[src/rtl/piso_pkg.sv]
`default_nettype none
// ============================================================================
// Module      : piso_pkg
// Description : Shared state encoding, bit-order constants and counter sizing
//               for the PISO transmitter and its beat counter.
// Revision    : 1.0 - initial release
// ============================================================================
package piso_pkg;

    localparam logic [1:0] ST_IDLE  = 2'd0;
    localparam logic [1:0] ST_SHIFT = 2'd1;
    localparam logic [1:0] ST_PAR   = 2'd2;

    localparam int BIT_ORDER_LSB = 0;
    localparam int BIT_ORDER_MSB = 1;

    // Wide enough to hold every beat index of a WIDTH-bit frame.
    function automatic int cnt_width(input int width);
        return $clog2(width + 1);
    endfunction

endpackage
`default_nettype wire

[src/rtl/piso_bit_cnt.sv]
`default_nettype none
// ============================================================================
// Module      : piso_bit_cnt
// Description : Loadable beat counter that saturates at LAST and flags it.
// Revision    : 1.0 - initial release
// ============================================================================
module piso_bit_cnt #(
    parameter int CNT_W = 3,
    parameter int LAST  = 3
) (
    input  logic             clk,
    input  logic             clr,
    input  logic             load,
    input  logic             inc,
    output logic [CNT_W-1:0] cnt,
    output logic             last
);

    logic [CNT_W-1:0] r_cnt;
    logic             w_last;

    assign w_last = (r_cnt == CNT_W'(LAST));

    always_ff @(posedge clk or posedge clr) begin
        if (clr) begin
            r_cnt <= '0;
        end else if (load) begin
            r_cnt <= '0;
        end else if (inc && !w_last) begin
            r_cnt <= r_cnt + 1'b1;
        end
    end

    assign cnt  = r_cnt;
    assign last = w_last;

endmodule
`default_nettype wire

[src/rtl/piso_tx.sv]
`default_nettype none
// ============================================================================
// Module      : piso_tx
// Description : Parallel-in/serial-out transmitter with first/last framing,
//               gapless back-to-back frames. Optional even-parity beat when
//               PISO_TX_PARITY_EN is defined.
// Revision    : 1.0 - initial release
// ============================================================================
module piso_tx
    import piso_pkg::*;
#(
    parameter int WIDTH     = 4,
    parameter int MSB_FIRST = 0
) (
    input  logic             clk,
    input  logic             clr,
    input  logic [WIDTH-1:0] din,
    input  logic             din_valid,
    output logic             din_ready,
    output logic             so,
    output logic             so_valid,
    output logic             so_first,
    output logic             so_last
);

    localparam int c_CW = cnt_width(WIDTH);

    logic [1:0]       r_state;
    logic [WIDTH-1:0] r_sreg;
    logic             r_so;
    logic             r_so_valid;
    logic             r_so_first;
    logic             r_so_last;

    logic [c_CW-1:0]  w_cnt;
    logic             w_cnt_last;
    logic             w_final;
    logic             w_accept;
    logic             w_next_last;
    logic             w_first_bit;
    logic             w_next_bit;
    logic [WIDTH-1:0] w_load_rest;
    logic [WIDTH-1:0] w_shift_rest;

    // The register holds only the bits not yet presented, aligned so the
    // next bit to send is always at the shifting end.
    generate
        if (MSB_FIRST == BIT_ORDER_MSB) begin : g_msb
            assign w_first_bit  = din[WIDTH-1];
            assign w_load_rest  = {din[WIDTH-2:0], 1'b0};
            assign w_next_bit   = r_sreg[WIDTH-1];
            assign w_shift_rest = {r_sreg[WIDTH-2:0], 1'b0};
        end else begin : g_lsb
            assign w_first_bit  = din[0];
            assign w_load_rest  = {1'b0, din[WIDTH-1:1]};
            assign w_next_bit   = r_sreg[0];
            assign w_shift_rest = {1'b0, r_sreg[WIDTH-1:1]};
        end
    endgenerate

    piso_bit_cnt #(
        .CNT_W (c_CW),
        .LAST  (WIDTH - 1)
    ) u_bit_cnt (
        .clk  (clk),
        .clr  (clr),
        .load (w_accept),
        .inc  ((r_state == ST_SHIFT) && !w_accept),
        .cnt  (w_cnt),
        .last (w_cnt_last)
    );

`ifdef PISO_TX_PARITY_EN
    logic r_par;

    always_ff @(posedge clk or posedge clr) begin
        if (clr) begin
            r_par <= 1'b0;
        end else if (w_accept) begin
            r_par <= ^din;
        end
    end

    assign w_final     = (r_state == ST_PAR);
    assign w_next_last = 1'b0;
`else
    assign w_final     = (r_state == ST_SHIFT) && w_cnt_last;
    assign w_next_last = (w_cnt == c_CW'(WIDTH - 2));
`endif

    assign din_ready = !clr && ((r_state == ST_IDLE) || w_final);
    assign w_accept  = din_valid && din_ready;

    always_ff @(posedge clk or posedge clr) begin
        if (clr) begin
            r_state    <= ST_IDLE;
            r_sreg     <= '0;
            r_so       <= 1'b0;
            r_so_valid <= 1'b0;
            r_so_first <= 1'b0;
            r_so_last  <= 1'b0;
        end else if (w_accept) begin
            // Loading always wins, which is what makes the final beat
            // hand over to beat 0 of the next frame without a bubble.
            r_state    <= ST_SHIFT;
            r_sreg     <= w_load_rest;
            r_so       <= w_first_bit;
            r_so_valid <= 1'b1;
            r_so_first <= 1'b1;
            r_so_last  <= 1'b0;
        end else begin
            case (r_state)
                ST_SHIFT: begin
                    if (w_cnt_last) begin
`ifdef PISO_TX_PARITY_EN
                        r_state    <= ST_PAR;
                        r_so       <= r_par;
                        r_so_valid <= 1'b1;
                        r_so_first <= 1'b0;
                        r_so_last  <= 1'b1;
`else
                        r_state    <= ST_IDLE;
                        r_so       <= 1'b0;
                        r_so_valid <= 1'b0;
                        r_so_first <= 1'b0;
                        r_so_last  <= 1'b0;
`endif
                    end else begin
                        r_sreg     <= w_shift_rest;
                        r_so       <= w_next_bit;
                        r_so_valid <= 1'b1;
                        r_so_first <= 1'b0;
                        r_so_last  <= w_next_last;
                    end
                end
                default: begin
                    r_state    <= ST_IDLE;
                    r_so       <= 1'b0;
                    r_so_valid <= 1'b0;
                    r_so_first <= 1'b0;
                    r_so_last  <= 1'b0;
                end
            endcase
        end
    end

    assign so       = r_so;
    assign so_valid = r_so_valid;
    assign so_first = r_so_first;
    assign so_last  = r_so_last;

endmodule
`default_nettype wire

[config.mk]
export PLATFORM = ihp-sg13g2
export DESIGN_NAME = piso_tx
export DESIGN_NICKNAME = d
export VERILOG_FILES = /design/src/rtl/piso_pkg.sv /design/src/rtl/piso_bit_cnt.sv /design/src/rtl/piso_tx.sv
export SDC_FILE = /design/constraint.sdc
export NUM_CORES = 1
export LEC_CHECK = 0
export BUFFER_PORTS_ARGS = -buffer_cell sg13g2_buf_4
export CORE_AREA = 18 18 81 84
export DETAILED_ROUTE_END_ITERATION = 16
export DIE_AREA = 0 0 99 102
export GPL_TIMING_DRIVEN = 1
export SYNTH_ARGS = -nofsm -noshare
export SYNTH_HDL_FRONTEND = slang
export SYNTH_HIERARCHICAL = 1
export SYNTH_SLANG_ARGS = --single-unit
[constraint.sdc]
create_clock -name clk -period 2.2 [get_ports clk]
set_input_delay 0.55 -clock clk [delete_from_list [all_inputs] [get_ports clk]]
set_output_delay 0.55 -clock clk [all_outputs]
set_load 0.05 [all_outputs]
==> results of run 1 <==
[per-stage QoR]
| stage | setup slack, ns | util (%) | area (um2) | power, mW | cells |
|---|---|---|---|---|---|
| after floorplan | 0.705 | - | 902 | 0.565 | 46 |
| after global placement | 0.800 | 26.6 | 1070 | 0.630 | 58 |
| after detailed placement | 0.795 | 26.6 | 1070 | 0.637 | 58 |
| after CTS | 0.734 | 27.4 | 1100 | 0.705 | 62 |
| after global routing | 0.677 | 27.4 | 1100 | 0.740 | 62 |
| final | 0.742 | 27.4 | 1100 | 0.701 | 62 |
[synth_stat cells]
cell / number / area, um2
and2_1: 3 / 27.2
nand2b_1: 1 / 9.07
and3_1: 2 / 25.4
buf_2: 1 / 9.07
nor4_1: 1 / 10.9
nor2_1: 1 / 7.26
o21ai_1: 1 / 9.07
inv_1: 7 / 38.1
inv_4: 1 / 10.9
nor3_1: 2 / 18.1
nor2b_2: 1 / 12.7
nor3_2: 2 / 32.7
nand3_1: 1 / 9.07
mux2_1: 5 / 90.7
nand2_2: 1 / 10.9
nand2_1: 2 / 14.5
dfrbpq_1: 11 / 539
a21oi_1: 3 / 27.2
[final cells by class]
class | count | area [um2] | area share (%)
flip-flops and latches | 11 | 539 | 49.0
multi-input cells | 26 | 305 | 27.7
repair buffers | 13 | 174 | 15.8
inverters | 8 | 49.0 | 4.46
clock buffers | 3 | 27.2 | 2.48
clock inverters | 1 | 5.44 | 0.495
[sequential cells by signal, summed over array words and instances, names as in the netlist]
name           cells
r_sreg             3
u_bit_cnt/cnt      3
so_last            1
so_valid           1
r_state            1
so                 1
so_first           1
[worst max-delay path, cell delays in order, from the launching register on]
cell and delay [ns]:
dfrbpq_1 0.26, and3_1 0.16, nand2b_1 0.10, and2_1 0.10, buf_4 0.12
[metal layers]
metal	routed length, um	vias up
Metal5	0	-
Metal4	0	0
Metal3	653	0
Metal2	712	147
Metal1	-	189
[kinds of logic (layout without fill, tap and decap cells)]
group,count (synthesis),after routing,synth area share (%)
buf+inv,9,25,6.44
mux,5,5,10.1
flops,11,11,59.8
compound gates,4,4,4.02
simple gates,17,17,19.7
[worst max-delay path by stage]
stage / from / end / slack [ns] / cells past startpoint
2_1_floorplan: clr / din_ready / 0.70 / 2
3_5_place_dp: clr / din_ready / 0.80 / 4
5_1_grt: u_bit_cnt/cnt[0] / din_ready / 0.68 / 4
3_3_place_gp: clr / din_ready / 0.80 / 4
6_report: u_bit_cnt/cnt[0] / din_ready / 0.74 / 4
4_1_cts: u_bit_cnt/cnt[0] / din_ready / 0.73 / 4
[power by group]
part | total (mW) | internal [mW] | switching, mW
clock | 0.0702 | 0.0286 | 0.0414
sequential | 0.404 | 0.372 | 0.0315
combinational | 0.227 | 0.0998 | 0.127
==> impl.org, run 1 <==
** Route
- Using the TritonRoute via totals, the vias-per-cell ratio works out to 5.42.
- Summing over every cut layer, the via total after detailed routing is 336.
- After detailed routing, the total wire length is 1370 um.
- DR DRC count :: 0
- Router iterations before antenna repair :: 3
- For this block, the initial DRC count from the detailed router was 14.
- Per-cell routed wire length :: 22.0 um
- Post-DRT Antenna Nets :: 0

** Power
- Dividing total power by cell area gives a power density of 637 mW/mm2.
- Across the VDD grid, the largest voltage drop is 0.00173 V.
- Summed over all cells, the static leakage comes to 185 nW.

** GRT
- The number of antenna violations at the first check in global routing came to 0.
- Layer with the highest usage after global routing :: Metal2
- Entering global routing, the biggest net connects 9 pins.
- The number of global-route vias before repair came to 400.
- Global-route congestion overflow total :: 0
- First-pass GRT wire length :: 2330 um
- Metal4 Resource Use GR :: 0%
- Global routing used 2.15% of the available tracks across all layers.
- Global routing consumed, on the Metal3 layer, 3.83% of the routing resources.
- For this run, global-route usage on Metal2 was measured as 4.84%.

** Place
- Placed wire-length estimate :: 1070 um
- At the end of routability-driven placement, the weighted congestion stood at 0.469.
- In this run the tool buffered the top-level ports with 11 buffer cells.

** Floorplanning
- Placeable core region :: 0.00401 mm2
- Area of the die :: 0.0101 mm2
- Tap insertion was completed with 0 tapcells.
- For this configuration, the core starts out at a cell density of 22.5%.
- The floorplan step set the die width to 99 um.
- The die is 102 um tall.
- Cell row count :: 17
- Number of ports placed on the die boundary :: 12

** Setup path
- Setup slack on the worst reg-to-reg path comes out at 1.14 ns.
- The critical path in this run is classified as flip-flop to output port.
- Setup crit start kind :: flip-flop
- Capturing point of the worst reg2reg path :: u_bit_cnt/cnt[0]
- Arrival time reported for the critical path endpoint :: 0.91 ns
- Startpoint of the worst register-to-register path :: u_bit_cnt/cnt[0]
- Number of cell instances on the worst register-to-register path :: 5
- CP Max Fanout :: 6
- Data on the critical path is required at its endpoint by 1.65 ns.
- Capturing element type of the critical path :: output port

** CTS
- CTS built an H-tree with a depth of 1.
- Number of sinks handled by clock tree synthesis :: 11
- After clock tree synthesis, the clock-pin slew on the worst setup and hold paths is 0.07 ns.
- For this design, the CTS-stage hold fixing added 0 buffers.
- Buffers inserted during clock tree synthesis total 3.
- Clock tree from TritonCTS :: done
- The longest clock path from root to sink contains 2 buffers.
- Clock latency on the worst-skew pair, taken at its later pin, is 0.16 ns.
- Root Buffer :: buf_2
- Once the clock tree was built, the setup fixing pass inserted 0 buffers.
- Post-CTS repair changed the size of 0 cells.

** STA
- The number of max-fanout violations in the final report was 0.
- Final min period :: 1.46 ns
- Setup repair after global routing left no endpoint under its margin.
- The final-report hold violation count is 0.
- Sum of negative setup slack :: 0 ns
- The total count of max-transition violations in the final report is 0.
- Timing would allow up to 0.686 GHz.
- Fin crit share :: 66.3%
- Min Hold Slack :: 0.309 ns
- Transition time of the tightest slew-check pin :: 0.218 ns
- Setup Skew :: 0.00244 ns
- Measured against its own limit, the worst slew margin works out to 91.3%.
- Setup violations remaining at the end of the flow were counted as 0.

** Final layout
- Fillcell total :: 282
- Final net count :: 70
- The number of antenna diodes in the final layout is 0.
- In the final layout, the share of cells above drive strength 1 is 30.6%.
- Leading cell types in the layout, fill and taps excluded :: buf_4, dfrbpq_1, inv_1, mux2_1
- The area growth from synthesis to layout is 21.9%.

** Worst hold path
- The path with the worst hold slack has its endpoint at so_last.
- Startpoint of the tightest hold check path :: u_bit_cnt/cnt[2]
- Counting instances, the worst hold path has a depth of 1.
- Worst min-delay path class :: flip-flop to flip-flop

** Synthesis
- After synthesis the cells add up to 902 um2.
- Total nets after synthesis :: 53
- The Yosys step of the flow raised 4 warnings.
- Cells after synthesis :: 46
- A synthesized cell averages 19.6 um2.
- The synthesized design contains 11 register bits.
- Sequential share of the synthesized area :: 59.8%
- After synthesis, the netlist uses 18 different library cells.

** Run status
- The run finished with clean final reports.

** Run
- Max Cap Violations :: 0
No activity file was read; power rests on OpenSTA's default activity.
==> run 2, diff against run 1 <==
Clock period 2.2 ns to 1.4 ns, I/O delays scaled along.
==> run 2 against run 1 <==
  * Clock skew is 0.0017 ns lower
  * Sequential power increased by 56%
  * Critical endpoint unchanged
  * Via count rose by 3.0%
  * Worst hold slack worse by 0.0024 ns
  * Count of clock-buffer cells in the layout stayed put
  * Wire length decreased by 4.0%
  * Power rose by 56%
  * Final cell count unchanged
  * First-iteration DRC count rose by 64%
  * Sequential share of layout area did not move
  * Die area is the same
  * Highest routed layer is now Metal4
  * Largest power group unchanged
  * Flip-flop and latch count did not move
==> impl.org, run 2 (synthesis results as in run 1) <==
** Run status
- Outcome :: completed

** Place
- I/O Buffers :: 11 (unchanged)
- Placed Instances :: 58 (unchanged)
- Placed wire-length estimate :: 1070 um (-0.18%)
- Place WS :: 0.286 ns (-0.509 ns)
- The final RePlAce weighted congestion came to 0.456 (-2.9%).
- Area of placed instances :: 0.00107 mm2 (unchanged)

** Power
- Power Total :: 1.09 mW (+56%)
- Leakage power summed over all cells :: 185 nW (unchanged)
- The power density over the cells came to 992 mW/mm2 (+56%).
- The worst IR drop on VDD is 0.00338 V (+96%).

** Floorplanning
- The die extent in x is 99 um (unchanged).
- The core footprint was 0.00401 mm2 (unchanged).
- Y dimension of the die :: 102 um (unchanged)
- The total I/O pin count came to 12 (unchanged).
- Area of the die :: 0.0101 mm2 (unchanged)
- The initial standard-cell utilization of the core was 22.5% (unchanged).
- The number of tapcells is 0 (unchanged).
- Cell row count :: 17 (unchanged)

** GRT
- Vias in the first global route :: 385 (-3.8%)
- The maximum number of pins on one net before global-route repair was 9 (unchanged).
- First-pass GRT wire length :: 2190 um (-5.9%)
- Overall global routing resource usage :: 2.08% (-0.073 points)
- The number of antenna violations at the first check in global routing is 0 (unchanged).
- The total overflow reported by the global router was 0 (unchanged).

** Setup path
- The critical path is of the flip-flop to output port type.
- STA classifies the critical path endpoint as an output port.
- Required time of the critical path :: 1.05 ns (-0.60 ns)
- Arrival time reported for the critical path endpoint :: 0.93 ns (+0.02 ns)
- The critical-path maximum fanout was 6 (unchanged).
- The worst setup path is launched from a flip-flop.

** Route
- The routed length on Metal4 was 2 um (+2 um).
- The count of unresolved DRC violations after routing is 0 (unchanged).
- Vias per cell :: 5.58 (+3.0%)
- Iteration-0 DRC count of the detailed router :: 23 (+9)
- The via count of the routed design is 346 (+3.0%).
- The post-detailed-route count of antenna-violating nets is 0 (unchanged).
- Routed wire length :: 1310 um (-4.0%)
- Routed length on Metal3 :: 636 um (-2.6%)
- Per-cell routed wire length :: 21.1 um (-4.0%)
- Router iterations before antenna repair :: 4 (+1)
- Metal2 wire length :: 672 um (-5.6%)

** Final layout
- Post-layout util :: 27.4% (unchanged)
- The count of placed standard cells in the final layout, fillers left out is 62 (unchanged).
- The total non-filler cell area in the finished layout was 0.00110 mm2 (unchanged).
- Leaving out fill and tap cells, the most frequent cells in the layout are buf_4, dfrbpq_1, inv_1, mux2_1.
- Final net count :: 70 (unchanged)
- Number of inserted diodes :: 0 (unchanged)
- Synthesis-to-layout area growth :: 21.9% (unchanged)
- Share of final-layout standard cells stronger than drive strength 1 :: 30.6% (unchanged)

** STA
- Setup Skew :: 0.000782 ns (-0.00165 ns)
- The final-layout setup total negative slack was 0 ns (unchanged).
- Fmax :: 0.781 GHz
- Max-slew violation count :: 0 (unchanged)
- Final min period :: 1.28 ns
- Number of max-fanout violations in the final report :: 0 (unchanged)
- Final-report hold violation count :: 0 (unchanged)
- Setup repair after global routing left no endpoint under its margin.
- The total of endpoints with negative setup slack in the final report is 0 (unchanged).
- The relative slew slack was 91.3% (about the same).
- Final setup slack of the worst path :: 0.120 ns (-0.622 ns)
- Dividing the final minimum period by the clock period gives 91.4%.
- Transition time of the tightest slew-check pin :: 0.218 ns (+0.000373 ns)
- Min Hold Slack :: 0.307 ns (-0.00243 ns)

** CTS
- The number of gates resized after CTS came to 0 (unchanged).
- The post-CTS setup repair buffer count is 0 (unchanged).
- Num CTS Buffers :: 3 (unchanged)
- Count of hold-fix buffers inserted at cts :: 0 (unchanged)
- Root Buffer :: buf_2
- Number of buffers between clock root and the deepest sink :: 2 (unchanged)
- Clock latency of the later-clocked register in the worst-skew pair :: 0.16 ns (about the same)
- The H-tree depth reported by CTS was 1 (unchanged).
- Clock tree from TritonCTS :: done
- Number of sinks handled by clock tree synthesis :: 11 (unchanged)
- Clock transition at the registers of the reported paths :: 0.06 ns (about the same)

** Worst hold path
- Worst min-delay path class :: flip-flop to flip-flop

** Run
- The max-cap violation count came to 0 (unchanged).
run 2: cell counts in the layout (fill, tap and decap cells not counted):
Identical to the previous run, type by type.
run 2: routing by layer:
layer | vias up | track usage (%) | share of wire, %
Metal3 | 2 | 3.75 | 49
Metal4 | 0 | 0 | 0.15
Metal1 | 192 | - | -
Metal2 | 152 | 4.61 | 51
Metal5 | - | 0 | 0
run 2: worst paths after layout:
| check | endpoint | start | cells after the start | slack [ns] |
|---|---|---|---|---|
| worst max-delay path | din_ready | u_bit_cnt/cnt[0] | 4 | 0.12 |
| min in group asynchronous | u_bit_cnt/cnt[0] | clr | 2 | 0.45 |
| worst min-delay path | so | r_sreg[0] | 2 | 0.31 |
| worst min register to register | so | r_sreg[0] | 2 | 0.31 |
| max in group asynchronous | so_last | clr | 3 | 0.73 |
| worst max register to register | u_bit_cnt/cnt[0] | u_bit_cnt/cnt[2] | 6 | 0.33 |
run 2: area by class of cell:
| class | count | area, um2 |
|---|---|---|
| Clock buffer | 3 | 27.2 |
| Clock inverter | 1 | 5.44 |
| Fill cell | 279 | 2910 |
| Inverter | 8 | 49.0 |
| Multi-Input combinational cell | 26 | 305 |
| Sequential cell | 11 | 539 |
| Timing Repair Buffer | 13 | 174 |
run 2: worst max-delay path, stage by stage, from the launching register on:
cell      delay [ns]
dfrbpq_1        0.25
and3_1          0.16
nand2b_1        0.13
and2_1          0.12
buf_4           0.12
run 2: report_power, final:
| part | internal (mW) | total, mW | switching (mW) |
|---|---|---|---|
| logic | 0.157 | 0.354 | 0.197 |
| clock network | 0.0448 | 0.105 | 0.0599 |
| registers | 0.585 | 0.632 | 0.0466 |
| total | 0.787 | 1.09 | 0.303 |
==> run 3, diff against run 2 <==
Settings changed: ABC_AREA from default to 1, CORE_AREA 18 18 81 84 to 20 20 83 86, DIE_AREA 0 0 99 102 to 0 0 103 106.
==> run 3 against run 2 <==
  * Register-to-register slack barely moved
  * Final area up 1.3%
  * Clock power barely moved
  * Worst hold slack barely moved
  * Clock skew is essentially flat
  * First-iteration DRC count shrank 57%
  * Synthesized area increased by 1.4%
==> impl.org, run 3 <==
** Run status
- Outcome :: completed

** Route
- The iteration-0 DRC count of the detailed router is 10 (-57%).
- Vias per cell :: 5.42 (-2.8%)
- Routed length on Metal3 :: 750 um (+18%)
- In this run the top signal layer used is Metal4.
- The first-pass iteration count of the detailed router is 2 (-2).
- The routed length on Metal4 is 10 um (+400%).
- Post-DRT Antenna Nets :: 0 (unchanged)
- The routed length per placed instance was 21.0 um (-0.74%).
- Detailed-route via count :: 385 (+11%)
- The wire length reported by the detailed router was 1490 um (+14%).
- DR DRC count :: 0 (unchanged)
- Metal2 wire length :: 728 um (+8.3%)

** Setup path
- End point of the critical path :: din_ready
- CP Max Fanout :: 5 (-1)
- On the critical path, the stage with the largest delay is an instance of dfrbpq_1.
- The worst path buffer plus inverter count came to 3 (+2).
- Category of the critical setup timing path :: flip-flop to output port
- CP Cell Sequence :: inv_4 -> nand3_1 -> inv_1 -> nor2_2 -> nor2_2 -> buf_4
- The register-to-register setup slack came to 0.33 ns (about the same).
- The maximum single-stage delay on the critical path came to 0.23 ns (-0.02 ns).
- Capturing point of the worst reg2reg path :: u_bit_cnt/cnt[1]
- Capturing element type of the critical path :: output port
- The startpoint identified for the worst register-to-register timing path is u_bit_cnt/cnt[2].
- CP top delay family :: buffers and inverters
- Arrival time reported for the critical path endpoint :: 0.88 ns (-0.05 ns)
- The critical path starts at u_bit_cnt/cnt[2].
- Number of cell instances on the worst register-to-register path :: 12 (+6)
- Counting stages on the worst path, the most repeated cell is nor2_2.
- Cell depth of the worst setup path :: 6 (+2)
- The required time at the endpoint of the critical path is 1.05 ns (about the same).
- Setup crit start kind :: flip-flop

** Place
- I/O Buffers :: 11 (unchanged)
- The number of placed instances, taps included was 67 (+16%).
- Placed wire-length estimate :: 1210 um (+12%)
- Place WS :: 0.355 ns (+0.0682 ns)
- Area of placed instances :: 0.00108 mm2 (+1.4%)
- Routability-driven placement congestion ratio :: 0.513 (+13%)

** Power
- Peak VDD IR :: 0.00493 V (+46%)
- The total power after layout was 1.09 mW (+0.23%).
- Leakage power summed over all cells :: 170 nW (-8.4%)
- The power density over the cells is 981 mW/mm2 (-1.1%).

** STA
- Final setup slack of the worst path :: 0.174 ns (+0.0542 ns)
- The post-route minimum period is 1.23 ns (-0.0542 ns).
- The slew of the pin with the lowest slew margin is 0.213 ns (-0.00477 ns).
- Fin crit share :: 87.6% (-3.9 points)
- Sum of negative setup slack :: 0 ns (unchanged)
- The number of max-fanout violations in the final report is 0 (unchanged).
- Unrepaired setup endpoints after global routing :: no
- Fmax :: 0.816 GHz (+4.4%)
- Setup-failing EPs final :: 0 (unchanged)
- Final-report hold violation count :: 0 (unchanged)
- The relative slew slack was 91.5% (+0.19 points).
- Min Hold Slack :: 0.306 ns (-0.000235 ns)
- The clock tree skew after final layout was 0.000632 ns (-0.000150 ns).
- The total count of max-transition violations in the final report is 0 (unchanged).

** Final layout
- Final net count :: 79 (+13%)
- Final std cell area, no fill :: 0.00111 mm2 (+1.3%)
- Leaving out fill and tap cells, the most frequent cells in the layout are inv_1, buf_4, dfrbpq_1, nand2_1.
- Leading cell type in the layout, fill and taps excluded :: inv_1
- The utilization after layout came to 29.5% (+2.1 points).
- Share of final-layout standard cells stronger than drive strength 1 :: 38.0% (+7.4 points)
- The number of antenna repair diodes came to 0 (unchanged).
- Synthesis-to-layout area growth :: 21.8% (about the same)
- Number of non-filler instances in the completed layout :: 71 (+15%)

** Floorplanning
- Die Wd :: 103 um (+4.0%)
- Starting utilization of the core area :: 24.2% (+1.7 points)
- The total I/O pin count was 12 (unchanged).
- Placeable core region :: 0.00377 mm2 (-5.9%)
- The area of the die is 0.0109 mm2 (+8.1%).
- The number of tapcells is 0 (unchanged).
- Y dimension of the die :: 106 um (+3.9%)
- Cell row count :: 16 (-1)

** CTS
- The clock slew seen by the registers of the worst setup and hold paths came to 0.06 ns (about the same).
- Clock tree from TritonCTS :: done
- Count of hold-fix buffers inserted at cts :: 0 (unchanged)
- The number of clock sinks seen by CTS came to 11 (unchanged).
- Max H-tree Level :: 1 (unchanged)
- Root Buffer :: buf_2
- The post-CTS setup repair buffer count came to 0 (unchanged).
- The number of clock buffers inserted by TritonCTS is 3 (unchanged).
- The number of gates resized after CTS came to 0 (unchanged).
- Number of buffers between clock root and the deepest sink :: 2 (unchanged)
- Clock latency of the later-clocked register in the worst-skew pair :: 0.16 ns (about the same)

** GRT
- The maximum number of pins on one net before global-route repair is 9 (unchanged).
- Overall global routing resource usage :: 2.19% (+0.11 points)
- First-pass GRT wire length :: 2470 um (+13%)
- The number of antenna violations at the first check in global routing came to 0 (unchanged).
- Global-route congestion overflow total :: 0 (unchanged)
- Vias in the first global route :: 407 (+5.7%)

** Synthesis
- The biggest area contributor in the post-synthesis netlist is dfrbpq_1.
- Number of synthesized register bits :: 11 (unchanged)
- The sequential element share of the synthesized area was 58.9% (-0.83 points).
- Ys flop type :: dfrbpq_1
- The synthesized instance count was 55 (+20%).
- Post-Synthesis Cell Area :: 914 um2 (+1.4%)
- By instance count, the leading cell after synthesis is inv_1.
- Synth Area per Inst :: 16.6 um2 (-15%)
- Area contributors post-synth :: dfrbpq_1, inv_1, nand2_1, nand2_2, nor2_2
- The commonest cells after synthesis are inv_1, dfrbpq_1, nand2_1.
- Synth warnings :: 4 (unchanged)
- The number of nets produced by synthesis came to 62 (+17%).
- The top-area cell type share of the netlist area is 58.9% (-0.83 points).
- The count of unique library cells instantiated by Yosys is 14 (-4).

** Run
- Max Cap Violations :: 0 (unchanged)

** Worst hold path
- Worst min-delay path class :: flip-flop to flip-flop
[run 3: cell count changes after synthesis, sizes merged, moves of 2 or more]
cell | before | now
nand4 | 0 | 2
nand3 | 1 | 3
nand2 | 3 | 12
mux2 | 5 | 0
nor3 | 4 | 1
nor2 | 1 | 4
o21ai | 1 | 3
and3 | 2 | 0
and2 | 3 | 0
inv | 8 | 15
[run 3: area by class of cell]
type | instances | area, um2
flip-flops and latches | 11 | 539
clock buffers | 3 | 27.2
repair buffers | 12 | 167
multi-input cells | 29 | 281
clock inverters | 1 | 5.44
fillers | 261 | 2660
inverters | 15 | 94.3
[run 3: where the power goes]
group / internal (mW) / switching, mW
registers: 0.580 / 0.0438
logic: 0.127 / 0.236
clock network: 0.0449 / 0.0616
total: 0.752 / 0.341
[run 3: how the worst min path moves through the flow]
| stage | startpoint | end | cells past startpoint |
|---|---|---|---|
| final | r_sreg[0] | so | 2 |
| after global routing | r_sreg[0] | so | 2 |
| after CTS | r_sreg[0] | so | 2 |
| after detailed placement | r_sreg[0] | so | 2 |
| after global placement | r_sreg[2] | r_sreg[2] | 2 |
| after floorplan | r_sreg[0] | so | 2 |
[run 3: tightest hold or removal path, stage by stage, from the launching register on]
cell      delay (ns)
dfrbpq_1        0.20
nand2_1         0.04
o21ai_1         0.04
[run 3: layer usage]
layer	vias to the layer above	GRT usage (%)
Metal4	0	0
Metal2	170	5.79
Metal5	-	0
Metal3	6	3.32
Metal1	209	-
[run 3: cells by family (layout without fill, tap and decap cells)]
| logic type | after synthesis | after routing | synth area share, % |
|---|---|---|---|
| flip-flops | 11 | 11 | 58.9 |
| AO/OA/AOI/OAI | 6 | 6 | 6.55 |
| AND/OR/NAND/NOR | 23 | 23 | 24.2 |
| buffers and inverters | 15 | 31 | 10.3 |
